--- config.mk ---
export PLATFORM = ihp-sg13g2
export DESIGN_NAME = colour_scan_controller
export DESIGN_NICKNAME = d
export VERILOG_FILES = /design/src/rtl/colour_scan_controller.sv
export SDC_FILE = /design/constraint.sdc
export NUM_CORES = 1
export LEC_CHECK = 0
export BUFFER_PORTS_ARGS = -buffer_cell sg13g2_buf_4
export CORE_MARGIN = 22
export CORE_UTILIZATION = 50
export CTS_BUF_LIST = sg13g2_buf_4 sg13g2_buf_8
export DETAILED_ROUTE_END_ITERATION = 6
export PLACE_DENSITY = 0.71
export REMOVE_ABC_BUFFERS = 1
export SKIP_LAST_GASP = 1
export SYNTH_ARGS = -nofsm -noshare
export SYNTH_HDL_FRONTEND = slang
export SYNTH_SLANG_ARGS = --single-unit
--- constraint.sdc ---
create_clock -name scaled_clock -period 3.2 [get_ports scaled_clock]
set_input_delay 0.48 -clock scaled_clock [delete_from_list [all_inputs] [get_ports scaled_clock]]
set_output_delay 0.48 -clock scaled_clock [all_outputs]
set_load 0.005 [all_outputs]
--- src/rtl/colour_scan_controller.sv ---
// Colour-sensor scan sequencer: steps through the red/green/blue/clear filters,
// averages the sensor output period for each and classifies the dominant colour.
module colour_scan_controller #(
  parameter int SETTLE_CYCLES = 1000,
  parameter int AVG_LOG2      = 2,
  parameter int WHITE_MIN     = 80,
  parameter int WHITE_MAX     = 250
) (
  input  logic        scaled_clock,
  input  logic        reset_n,
  input  logic        start,
  input  logic        continuous,
  input  logic        cs_output,
  output logic        cs_S0,
  output logic        cs_S1,
  output logic        cs_S2,
  output logic        cs_S3,
  output logic        cs_en,
  output logic [15:0] red,
  output logic [15:0] green,
  output logic [15:0] blue,
  output logic [15:0] white,
  output logic [1:0]  cd_out,
  output logic        result_valid,
  output logic        busy,
  output logic        timeout_err
);

  localparam int AW = 16 + AVG_LOG2;
  localparam int SW = (SETTLE_CYCLES > 1) ? $clog2(SETTLE_CYCLES) : 1;
  localparam int NW = AVG_LOG2 + 1;
  localparam logic [NW-1:0] LAST_PER = NW'((1 << AVG_LOG2) - 1);
  localparam logic [15:0]   SAT      = 16'hFFFF;

  typedef enum logic [2:0] {IDLE, SETTLE, SYNC, MEASURE, NEXT, DECIDE} state_t;

  state_t          state;
  logic [2:0]      sync_q;
  logic [SW-1:0]   settle_cnt;
  logic [15:0]     cnt;
  logic [15:0]     period;
  logic [AW-1:0]   acc;
  logic [AW-1:0]   acc_sum;
  logic [NW-1:0]   nper;
  logic [1:0]      filt;
  logic            rise;
  logic            sat;
  logic            begin_scan;

  // Filter index order is red, green, blue, clear.
  function automatic logic [1:0] filt_code(input logic [1:0] f);
    case (f)
      2'd0:    return 2'b00;
      2'd1:    return 2'b11;
      2'd2:    return 2'b01;
      default: return 2'b10;
    endcase
  endfunction

  function automatic logic [1:0] decide(input logic [15:0] r, g, b, w);
    if (w < 16'(WHITE_MIN) || w > 16'(WHITE_MAX)) return 2'b11;
    if (r < g && r < b) return 2'b00;
    if (g < r && g < b) return 2'b01;
    if (b < r && b < g) return 2'b10;
    return 2'b11;
  endfunction

  assign cs_S0      = 1'b1;
  assign cs_S1      = 1'b0;
  assign rise       = sync_q[1] & ~sync_q[2];
  assign sat        = (cnt == SAT);
  assign period     = sat ? SAT : cnt + 16'd1;
  assign acc_sum    = acc + AW'(period);
  assign begin_scan = ((state == IDLE) && (start || continuous)) ||
                      ((state == DECIDE) && continuous);

  always_ff @(posedge scaled_clock or negedge reset_n) begin
    if (!reset_n) begin
      state        <= IDLE;
      sync_q       <= '0;
      settle_cnt   <= '0;
      cnt          <= '0;
      acc          <= '0;
      nper         <= '0;
      filt         <= '0;
      cs_S2        <= 1'b0;
      cs_S3        <= 1'b0;
      cs_en        <= 1'b1;
      red          <= '0;
      green        <= '0;
      blue         <= '0;
      white        <= '0;
      cd_out       <= 2'b11;
      result_valid <= 1'b0;
      busy         <= 1'b0;
      timeout_err  <= 1'b0;
    end else begin
      sync_q       <= {sync_q[1:0], cs_output};
      result_valid <= 1'b0;
      case (state)
        SETTLE: begin
          if (settle_cnt == SW'(SETTLE_CYCLES - 1)) begin
            settle_cnt <= '0;
            cnt        <= '0;
            state      <= SYNC;
          end else begin
            settle_cnt <= settle_cnt + 1'b1;
          end
        end
        SYNC: begin
          acc  <= '0;
          nper <= '0;
          if (rise) begin
            cnt   <= '0;
            state <= MEASURE;
          end else if (sat) begin
            // cnt stays saturated so MEASURE books SAT for every period
            timeout_err <= 1'b1;
            state       <= MEASURE;
          end else begin
            cnt <= cnt + 16'd1;
          end
        end
        MEASURE: begin
          if (sat || rise) begin
            if (sat) timeout_err <= 1'b1;
            else     cnt <= '0;
            if (nper == LAST_PER) begin
              case (filt)
                2'd0:    red   <= acc_sum[AVG_LOG2 +: 16];
                2'd1:    green <= acc_sum[AVG_LOG2 +: 16];
                2'd2:    blue  <= acc_sum[AVG_LOG2 +: 16];
                default: white <= acc_sum[AVG_LOG2 +: 16];
              endcase
              state <= NEXT;
            end else begin
              acc  <= acc_sum;
              nper <= nper + 1'b1;
            end
          end else begin
            cnt <= cnt + 16'd1;
          end
        end
        NEXT: begin
          if (filt == 2'd3) begin
            cd_out       <= decide(red, green, blue, white);
            result_valid <= 1'b1;
            state        <= DECIDE;
          end else begin
            filt           <= filt + 2'd1;
            {cs_S2, cs_S3} <= filt_code(filt + 2'd1);
            state          <= SETTLE;
          end
        end
        DECIDE: begin
          state <= IDLE;
          busy  <= 1'b0;
          cs_en <= 1'b1;
        end
        default: state <= IDLE;
      endcase
      // Shared scan entry from IDLE and from DECIDE in continuous mode
      if (begin_scan) begin
        state          <= SETTLE;
        filt           <= 2'd0;
        {cs_S2, cs_S3} <= 2'b00;
        cs_en          <= 1'b0;
        busy           <= 1'b1;
        timeout_err    <= 1'b0;
        settle_cnt     <= '0;
      end
    end
  end

endmodule

# Yosys cells after proc, flatten, opt, wreduce, memory -nomap -nowiden
# Cells that the tools add are included.
# word_totals
register_bits	127
input_bits	5
elab_cells	158
output_inout_bits	74
# op_classes
eq_ne	24
bitwise	3
reduce_logical	29
order_cmp	8
addsub	5
muxes	71
# ops
cell	n
less-than comparator 16 bit	6
2-to-1 mux 16 bit	6
one-hot mux 16 bit (3 select lines)	1
2-to-1 mux 18 bit	2
one-hot mux 18 bit (2 select lines)	1
2-to-1 mux 1 bit	34
2-to-1 mux 10 bit	3
2-to-1 mux 3 bit	9
AND reduction 4 bit	6
2-to-1 mux 2 bit	11
adder 18 x 16 -> 18 bit	1
inequality test 3 bit (second input constant)	6
adder 16 x 1 -> 16 bit (second input constant)	1
equality test 16 bit (second input constant)	1
> comparator 16 x 8 -> 1 bit (second input constant)	1
less-than comparator 16 x 7 -> 1 bit (second input constant)	1
one-hot mux 3 bit (4 select lines)	1
adder 10 x 1 -> 10 bit (second input constant)	1
equality test 10 bit (second input constant)	1
equality test 3 x 2 -> 1 bit (second input constant)	3
inequality test 2 bit (second input constant)	4
nonzero test 2 bit	4
equality test 2 bit (second input constant)	3
equality test 3 bit (second input constant)	2
18 further kinds	31

# Longest topological paths before layout
# Gate-level depths: netlist (run 1).
# depth
ltp_word	21
mapped_depth	17
ltp_nobuf	12

# Worst setup path before layout (run 1)
# Ideal clock, no wire load.
# synth_path
kind	register -> register
startpoint	register cnt[3]
endpoint	register blue[14]
t_required_ns	3.070
arrival_ns	2.106
period_less_slack_ns	2.235
setup_slack_ns	0.965
n_path_buf	4
stages_incl_launch_ff	17
setup_time_ns	0.130
path_cell_list	dfrbpq_1 -> buf_16 -> nand4_1 -> buf_4 -> buf_16 -> nor4_2 -> o21ai_1 -> o21ai_1 -> and2_1 -> o21ai_1 -> o21ai_1 -> a21oi_2 -> nor4_2 -> o21ai_1 -> buf_4 -> xor2_1 -> o21ai_1
# synth_between
elab_chain_cells	3
elab_cells_between_ends	6
cone_classes	add/sub: 2; eq/ne: 1; mux: 1; reduce/logical: 2
# synth_rtl
element	line	rtl
start, declared	40	logic [15:0] cnt;
start signal, assigned	121	cnt <= cnt + 16'd1;
start signal, assigned	141	cnt <= cnt + 16'd1;
adder 16 x 1 -> 16 bit or equality test 16 bit (tied branches)	72, 71	
2-to-1 mux 16 bit or logical OR 1 bit (tied branches)	72, 125	
adder 18 x 16 -> 18 bit or AND reduction 4 bit (tied branches)	n/a	
end signal, assigned	132	2'd2: blue <= acc_sum[AVG_LOG2 +: 16];
end, declared	21	output logic [15:0] blue,
# Parallel ways exist; a longest one is shown, timed or not.
# A chain may end at the register's enable or synchronous reset.

# Worst setup path after layout (run 1)
# layout_path
startpoint	register cnt[2]
endpoint	register green[14]
# layout_between
elab_chain_cells	3
elab_cells_between_ends	6
cone_classes	add/sub: 2; eq/ne: 1; mux: 1; reduce/logical: 2
# layout_rtl
element	line	rtl
adder 16 x 1 -> 16 bit or equality test 16 bit (tied branches)	72, 71	
2-to-1 mux 16 bit or logical OR 1 bit (tied branches)	72, 125	
adder 18 x 16 -> 18 bit or AND reduction 4 bit (tied branches)	n/a	
end signal, assigned	131	2'd1: green <= acc_sum[AVG_LOG2 +: 16];
end, declared	20	output logic [15:0] green,
# Parallel ways exist; a longest one is shown, timed or not.

==> impl_metrics.ini, run 1 <==
[outcome]
outcome = finished with violations
violations = max-fanout violations

[worst_setup_path]
crit_type = register to register
r2r_slack_ps = 300
arrival_ps = 3070
required_ps = 3370
critPathLaunchType = register
end_kind = register
cp_max_fo = 8

[clock_tree]
ctsResizeCount = 0
cts_tree = built
clkLatencyLatePin_ps = 300
path_clk_slew_ps = 20
cts.sinks = 126
cts_buffer_depth = 3
htreeDepth = 5
postCtsSetupRepairBufs = 0
numCtsBuffers = 49
hold_buffers = 0
cts_root_buffer = buf_8

[timing]
max_slew_margin_pct = 80.7
fin_crit_sh_pct = 90.7
fin_skew_ps = 6.18
fmax_ghz = 0.345
rsz0062_at_grt = no
final.setup.tns_ps = 0
worst_pin_slew_ps = 484
drv_slew = 0
finalSetupViolCount = 0
drv_fanout = 1
final-hold-violation-count = 0
worst_slack_ps = 298
min_period_ps = 2900

[yosys]
ys_seq_elements = 126
synth_top_area_share_pct = 42.3
yosys.area.top_type = dfrbpq_1
synth_cell_types = 35
synthTopCellsByCount = 156 x o21ai_1, 131 x nand2_1, 126 x dfrbpq_1, 80 x buf_1, 73 x nor2_1
syn-instance-count = 1022
syn-cell-area_um2 = 14600
ys.warnings.count = 1
yosysMostFrequentCell = o21ai_1
ys.flop_type = dfrbpq_1
syn_avg_cell_area_um2 = 14.3
ys_seq_area_share_pct = 42.3
synth.area.top_cells = dfrbpq_1 42%, o21ai_1 9.7%, nand2_1 6.5%

[placement]
pre_cts_slack_ps = 367
dp_cells = 1066
hpwlAfterDp_um = 22700
gp_congestion = 0.504
io_buffers = 76

[power]
fin_total_pwr_mw = 5.34
switching_power_mw = 1.30
p_leak_nw = 836
powerDensity_nw_per_um2 = 324
seqPwrFrac_pct = 48.9
combPwrFrac_pct = 20.1
ir_drop_mv = 4.42
p_int_mw = 4.04
clockPowerShare_pct = 31.0
swShare_pct = 24.3

[route]
vias = 7271
drc = 0
firstDrtPassIters = 5
via_per_inst = 6.51
wl_per_cell_um = 26.2
dr_wl_metal4_um = 1700
drt-total-wl_um = 29200
route.metal3.wl_um = 12600
final_antenna_net_count = 0
drt-metal2-wl_um = 14900
drt-initial-drc-count = 391

[cells_and_area]
fill_cells = 1581
areaGrowthSynthToFinish_pct = 12.9
fin_util_pct = 58.1
finalNonFillerCells = 1117
antenna_cells = 0
finalNetCount = 1122
drive_above_1_share_pct = 11.9

[die]
core-area_um2 = 28300
pin_count = 79
tap_cells = 0
start_util_pct = 51.4
die_x_um = 215
die_h_um = 215
rows = 44
dieArea_um2 = 46100

[global_routing]
gr-total-overflow = 0
grt_pass1_wl_um = 45900
grt_pass1_vias = 7101
grt_use_total_pct = 8.56
grt_max_degree = 17
antenna_found_initial = 0

[hold_path]
hold_class = register to register

[job]
cap_violations = 0
==> cell usage in the layout (no fill, tap or decap), drive strengths merged, types with 24 or more instances in the layout <==
cell type	netlist	final
inv	52	54
nor3	25	25
nor2b	24	24
dfrbpq	126	126
xor2	29	29
nand2	131	131
buf	95	188
a21oi	52	52
xnor2	36	36
nand3	29	29
o21ai	156	156
nor2	73	73
nand2b	34	34
==> cell families after synthesis <==
family | count (synthesis) | share of synthesized area (%)
and+or+nand+nor | 412 | 24.6
AOI/OAI and AO/OA | 256 | 17.0
buffers and inverters | 147 | 7.77
DFF | 126 | 42.3
xor gates and xnor gates | 65 | 6.47
muxes | 14 | 1.74
other | 2 | 0.0996
==> flip-flops by register name (all words and copies together), names as in the netlist <==
signal / flops
cs_en: 1
busy: 1
timeout_err: 1
nper: 3
filt: 1
cs_S2: 1
cd_out: 2
green: 16
cs_S3: 1
result_valid: 1
blue: 16
settle_cnt: 10
state: 3
acc: 18
red: 16
sync_q: 3
white: 16
cnt: 16
==> final cells by class <==
class / instances / area, um2 / share of cell area, %
flip-flops and latches: 126 / 6170 / 37.5
inverters: 52 / 283 / 1.72
tie cells: 2 / 14.5 / 0.0882
multi-input cells: 747 / 7260 / 44.1
clock buffers: 49 / 1160 / 7.02
repair buffers: 139 / 1560 / 9.49
clock inverters: 2 / 10.9 / 0.0661
==> worst paths after layout <==
| kind | from | cells past startpoint | endpoint |
|---|---|---|---|
| max | cnt[2]$_DFFE_PN0P_ | 13 | green[14]$_DFFE_PN0P_ |
| min | sync_q[0]$_DFF_PN0_ | 0 | sync_q[1]$_DFF_PN0_ |
| max reg2reg | cnt[2]$_DFFE_PN0P_ | 13 | green[14]$_DFFE_PN0P_ |
| min reg2reg | sync_q[0]$_DFF_PN0_ | 0 | sync_q[1]$_DFF_PN0_ |
| max in group asynchronous | reset_n | 4 | blue[3]$_DFFE_PN0P_ |
| min in group asynchronous | reset_n | 1 | settle_cnt[5]$_DFFE_PN0P_ |
==> critical path: stages, from the launching register on <==
cell      delay, ps
dfrbpq_1        260
nand4_1         370
buf_1           230
nor2_1          280
xnor2_1         120
nor4_1          150
or4_1           130
a21oi_1          40
nor2_1          160
a21oi_2         100
nor4_2          320
o21ai_1         260
xor2_1          220
o21ai_1         130
==> metrics by stage <==
stage | instance area [um2] | hold WS, ps
2_1_floorplan | 13700 | 184
3_3_place_gp | 15300 | 185
3_5_place_dp | 15300 | 187
4_1_cts | 16500 | 193
5_1_grt | 16500 | 197
6_report | 16500 | 192
==> metal layers <==
layer / GRT usage, % / up-vias / part of all wire [%]
Metal3: 13.0 / 218 / 43
Metal2: 22.0 / 3316 / 51
Metal5: 0 / - / 0.16
Metal1: - / 3733 / -
Metal4: 0.283 / 4 / 5.8
==> power by group through the flow <==
stage / sequential (mW) / combinational, mW / clock [mW]
final: 2.61 / 1.07 / 1.65
after global routing: 2.64 / 1.20 / 1.74
after CTS: 2.61 / 1.08 / 1.67
after detailed placement: 2.63 / 1.07 / 0
after global placement: 2.62 / 1.06 / 0
after floorplan: 2.59 / 0.673 / 0
(Power assumes the default switching activity.)
==> inputs of run 2 (changes only) <==
--- a/config.mk
+++ b/config.mk
@@ -5,12 +5,13 @@
 export SDC_FILE = /design/constraint.sdc
 export NUM_CORES = 1
 export LEC_CHECK = 0
+export ABC_AREA = 1
 export BUFFER_PORTS_ARGS = -buffer_cell sg13g2_buf_4
 export CORE_MARGIN = 22
 export CORE_UTILIZATION = 50
 export CTS_BUF_LIST = sg13g2_buf_4 sg13g2_buf_8
 export DETAILED_ROUTE_END_ITERATION = 6
-export PLACE_DENSITY = 0.71
+export PLACE_DENSITY = 0.72
 export REMOVE_ABC_BUFFERS = 1
 export SKIP_LAST_GASP = 1
 export SYNTH_ARGS = -nofsm -noshare
==> run 2 against run 1 <==
  * The flow still finishes with violations (max-fanout violations)
  * Die area fell by 11%
  * Fmax fell by 0.59%
  * Critical path depth rose by 14
  * Count of clock-buffer cells in the layout did not move
  * Wire length fell by 15%
  * Total power rose by 19%
  * Worst setup slack got worse by 17 ps
  * Area after synthesis fell by 14%
  * Clock skew rose by 4.9 ps
  * Critical endpoint is now white[12]$_DFFE_PN0P_
  * Largest cell class is now sequential cells
==> impl_metrics.ini, run 2 <==
[cells_and_area]
final_cell_mix = 125 x nor2_1, 125 x dfrbpq_1, 109 x inv_1, 109 x nand2_1, 93 x a21oi_1
areaGrowthSynthToFinish_pct = 20.5
finalNetCount = 1048
final_cell_area_um2 = 15100
largest_reg_flops = 18
antenna_cells = 0
finalNonFillerCells = 1043
regMostFlops = acc
drive_above_1_share_pct = 16.3

[clock_tree]
path_clk_slew_ps = 20
htreeDepth = 5
cts_root_buffer = buf_8
cts_tree = built
cts.sinks = 126
cts_buffer_depth = 3
numCtsBuffers = 49
clkLatencyLatePin_ps = 300

[global_routing]
grt_pass1_wl_um = 39300
antenna_found_initial = 0
grt_max_degree = 17
grt_use_total_pct = 8.07
gr-total-overflow = 0
grt_pass1_vias = 6225

[worst_setup_path]
worst_path_most_repeated_cell = nand2_2
slowest_delay_ps = 230
critPathLaunchType = register
cp_max_fo = 8
timing.rr.start = cnt[0]$_DFFE_PN0P_
arrival_ps = 3090
required_ps = 3370
r2r_slack_ps = 280
end_kind = register
slowest_stage = xor2_1
crit_type = register to register
critPathLaunch = cnt[0]$_DFFE_PN0P_

[route]
drt-total-wl_um = 24800
dr_wl_metal4_um = 647
firstDrtPassIters = 4
wl_per_cell_um = 23.8
route.metal3.wl_um = 10900
highest_layer = Metal5
drt-initial-drc-count = 319
drt-metal2-wl_um = 13200
vias = 6288
via_per_inst = 6.03
final_antenna_net_count = 0
drc = 0

[die]
die_h_um = 202
start_util_pct = 51.2
die_x_um = 202
pin_count = 79
rows = 41
dieArea_um2 = 40900
core-area_um2 = 24500
tap_cells = 0

[yosys]
syn_avg_cell_area_um2 = 14.3
synthTopCellsByCount = 126 x dfrbpq_1, 125 x nor2_1, 109 x nand2_1, 107 x inv_1, 93 x a21oi_1
synth.area.top_cells = dfrbpq_1 49%, nor2_1 7.2%, a21oi_1 6.7%
ys_seq_elements = 126
ys.warnings.count = 1
synth-simple-area-share_pct = 26.7
yosys.area.top_type = dfrbpq_1
ys.flop_type = dfrbpq_1
synth_comb_area_leader = simple AND/OR/NAND/NOR gates
syn-instance-count = 877
synth-xor-area-share_pct = 3.13
synth_compound_area_share_pct = 14.3
synth_top_area_share_pct = 49.3
ys_seq_area_share_pct = 49.3
muxShareOfSynthArea_pct = 0
syn-cell-area_um2 = 12500
synth_cell_types = 34
yosysMostFrequentCell = dfrbpq_1

[timing]
final-hold-violation-count = 0
drv_fanout = 1
fmax_ghz = 0.343
whs_ps = 190
fin_skew_ps = 11.1
fin_crit_sh_pct = 91.2
min_period_ps = 2920
finalSetupViolCount = 0
max_slew_margin_pct = 82.4
worst_pin_slew_ps = 441
drv_slew = 0

[power]
p_leak_nw = 691
ir_drop_mv = 6.25
powerDensity_nw_per_um2 = 420

[outcome]
violations = max-fanout violations
outcome = finished with violations

[placement]
dp_cells = 986
gp_congestion = 0.536
hpwlAfterDp_um = 19400
placed_cell_area_um2 = 13900
io_buffers = 76

[hold_path]
worstHoldStart = sync_q[0]$_DFF_PN0_
hold_class = register to register

[job]
cap_violations = 0
## run 2: changes by cell type after synthesis, moves of 13 or more
cell,delta
nor2b_1,-14
a21o_1,-13
o21ai_1,-83
xnor2_1,-23
nand2_1,-22
a21oi_1,+43
xor2_1,-15
buf_1,-59
nor2_1,+52
or2_1,-14
mux2_1,-14
nand2_2,+23
inv_1,+55
## run 2: metrics by stage
stage | setup TNS [ps] | utilization [%] | power, mW | worst slack (ps)
after CTS | 0 | 61.5 | 6.38 | 201
after detailed placement | 0 | 56.7 | 4.73 | 200
after floorplan | -9510 | - | 3.94 | -209
final | 0 | 61.7 | 6.34 | 281
after global routing | -5.07 | 61.7 | 6.71 | -3.64
after global placement | 0 | 56.7 | 4.71 | 311
## run 2: cell families after synthesis
group	after synthesis
AO/OA/AOI/OAI	190
XOR/XNOR	27
buffers and inverters	135
flip-flops	126
other	2
AND/OR/NAND/NOR	397
## run 2: final timing paths
| path | to | depth (start not counted) |
|---|---|---|
| worst min-delay path | sync_q[1]$_DFF_PN0_ | 0 |
| min in group asynchronous | acc[11]$_DFFE_PN0P_ | 1 |
| worst max register to register | white[12]$_DFFE_PN0P_ | 27 |
| max in group asynchronous | red[13]$_DFFE_PN0P_ | 4 |
| worst min register to register | sync_q[1]$_DFF_PN0_ | 0 |
| worst max-delay path | white[12]$_DFFE_PN0P_ | 27 |
## run 2: final cells by class
class | count | area, um2
clock buffer | 49 | 1160
clock inverter | 2 | 10.9
fill | 1256 | 9380
inverter | 109 | 597
multi-input combinational | 614 | 5520
sequential | 126 | 6170
tie | 2 | 14.5
timing repair buffer | 141 | 1620
## run 2: worst max-delay path, delay by kind of cell, from the launching register on
kind,cells,cell delay [ps]
simple gates,22,1860
buf+inv,2,270
xor+xnor,1,230
flops,1,220
compound gates,2,210
## run 2: power by group
| group | switching, mW | internal [mW] |
|---|---|---|
| logic | 1.07 | 0.754 |
| clock network | 0.519 | 1.12 |
| registers | 0.243 | 2.64 |
## run 2: repair_timing
item	in CTS	in global routing
endpoints found under the setup margin	0	20
hold buffers	0	0
setup buffers	0	6
resized for setup	0	2
## run 2: layer usage
layer   global-route usage [%]  vias up
Metal1                       -     3320
Metal2                    19.8     2854
Metal3                    13.1      112
Metal4                   0.107        2
Metal5                       0        -
==> inputs of run 3 (changes only) <==
--- a/config.mk
+++ b/config.mk
@@ -12,6 +12,7 @@
 export CTS_BUF_LIST = sg13g2_buf_4 sg13g2_buf_8
 export DETAILED_ROUTE_END_ITERATION = 6
 export PLACE_DENSITY = 0.72
+export RECOVER_POWER = 25
 export REMOVE_ABC_BUFFERS = 1
 export SKIP_LAST_GASP = 1
 export SYNTH_ARGS = -nofsm -noshare
==> run 3 against run 2 <==
  * Cell count unchanged
  * Wire length hardly changed
  * Total power barely moved
  * Utilization hardly changed
  * Clock power barely moved
  * First-iteration DRC count grew 3.1%
  * The run still ends with max-fanout violations unresolved
  * Flip-flop and latch count unchanged
  * Combinational power is essentially flat
  * Count of clock-buffer cells in the layout stayed put
==> impl_metrics.ini, run 3 (same netlist as run 2, synthesis figures left out) <==
[cells_and_area]
antenna_cells = 0
regArea_um2 = 6170
areaGrowthSynthToFinish_pct = 20.4
multi_input_area_um2 = 5520
finalNetCount = 1048
fin_util_pct = 61.7
final_cell_mix = 125 x nor2_1, 125 x dfrbpq_1, 109 x inv_1, 109 x nand2_1, 93 x a21oi_1
regMostFlops = acc
fill_cells = 1257
drive_above_1_share_pct = 15.9
finalNonFillerCells = 1043
largest_reg_flops = 18

[clock_tree]
cts_tree = built
clkLatencyLatePin_ps = 300
path_clk_slew_ps = 20
cts_root_buffer = buf_8
cts_buffer_depth = 3
htreeDepth = 5
cts.sinks = 126
hold_buffers = 0
numCtsBuffers = 49

[die]
tap_cells = 0
rows = 41
die_x_um = 202
core-area_um2 = 24500
die_h_um = 202
start_util_pct = 51.2
pin_count = 79
dieArea_um2 = 40900

[placement]
gp_congestion = 0.536
io_buffers = 76
hpwlAfterDp_um = 19400
dp_cells = 986

[power]
fin_total_pwr_mw = 6.35
powerDensity_nw_per_um2 = 421
ir_drop_mv = 6.24
p_leak_nw = 691

[route]
wl_per_cell_um = 23.8
drt-total-wl_um = 24900
drc = 0
via_per_inst = 6.03
firstDrtPassIters = 4
vias = 6285
final_antenna_net_count = 0
drt-initial-drc-count = 329

[global_routing]
grt_max_degree = 17
gr-total-overflow = 0
grt_use_total_pct = 8.07
grt_pass1_wl_um = 39300
grt_pass1_vias = 6225
antenna_found_initial = 0

[timing]
max_slew_margin_pct = 82.0
finalSetupViolCount = 0
fin_crit_sh_pct = 91.2
drv_slew = 0
final-hold-violation-count = 0
drv_fanout = 1
min_period_ps = 2920
fmax_ghz = 0.343
worst_pin_slew_ps = 451
fin_skew_ps = 10.3

[outcome]
violations = max-fanout violations
outcome = finished with violations

[worst_setup_path]
required_ps = 3370
critPathLaunchType = register
cp_max_fo = 8
crit_type = register to register
r2r_slack_ps = 280
arrival_ps = 3080
slowest_stage = xor2_1
worst_path_most_repeated_cell = nand2_2
slowest_delay_ps = 230
end_kind = register

[hold_path]
hold_class = register to register

[job]
cap_violations = 0
-- run 3: cell count changes in the layout (fill, tap and decap cells not counted), sizes merged --
cell and delta:
buf -3, dlygate4sd2 +3
-- run 3: power breakdown --
group	internal (mW)	switching [mW]
Combinational	0.753	1.07
Sequential	2.64	0.242
Clock	1.12	0.519
-- run 3: worst paths after layout --
| check | from | end | cells past startpoint |
|---|---|---|---|
| min in group asynchronous | reset_n | acc[11]$_DFFE_PN0P_ | 1 |
| max reg2reg | cnt[0]$_DFFE_PN0P_ | white[12]$_DFFE_PN0P_ | 27 |
| max | cnt[0]$_DFFE_PN0P_ | white[12]$_DFFE_PN0P_ | 27 |
| min reg2reg | sync_q[0]$_DFF_PN0_ | sync_q[1]$_DFF_PN0_ | 0 |
| min | sync_q[0]$_DFF_PN0_ | sync_q[1]$_DFF_PN0_ | 0 |
| max in group asynchronous | reset_n | red[13]$_DFFE_PN0P_ | 4 |
-- run 3: what timing repair did --
action | 4_1_cts | 5_1_grt
setup buffers | 0 | 6
resized for setup | 0 | 2
endpoints found under the setup margin | 0 | 20
-- run 3: metal layers --
layer   vias to the layer above  track usage, %  wire, um
Metal5                        -               0         0
Metal4                        0           0.107       669
Metal3                      110            13.1     11000
Metal2                     2855            19.8     13200
Metal1                     3320               -         -
-- run 3: metrics by stage --
stage                     hold slack [ps]  cell area [um2]  setup slack (ps)  TNS, ps
after detailed placement              184            13900               200        0
after floorplan                       184            12300              -209    -9510
final                                 190            15100               282        0
after global routing                  194            15100             -3.64    -5.07
after global placement                184            13900               311        0
after CTS                             190            15000               201        0
-- run 3: final cells by class --
class | instances | share of cell area [%]
Clock inverter | 2 | 0.0721
Inverter | 109 | 3.96
Timing Repair Buffer | 141 | 10.7
Clock buffer | 49 | 7.66
Multi-Input combinational cell | 614 | 36.6
Tie cell | 2 | 0.0962
Sequential cell | 126 | 40.9
-- run 3: critical path: cells and delay by family (launching register included) --
family	cells	cell delay, ps
simple gates	22	1860
xor+xnor	1	230
buf+inv	2	270
compound gates	2	210
flops	1	220
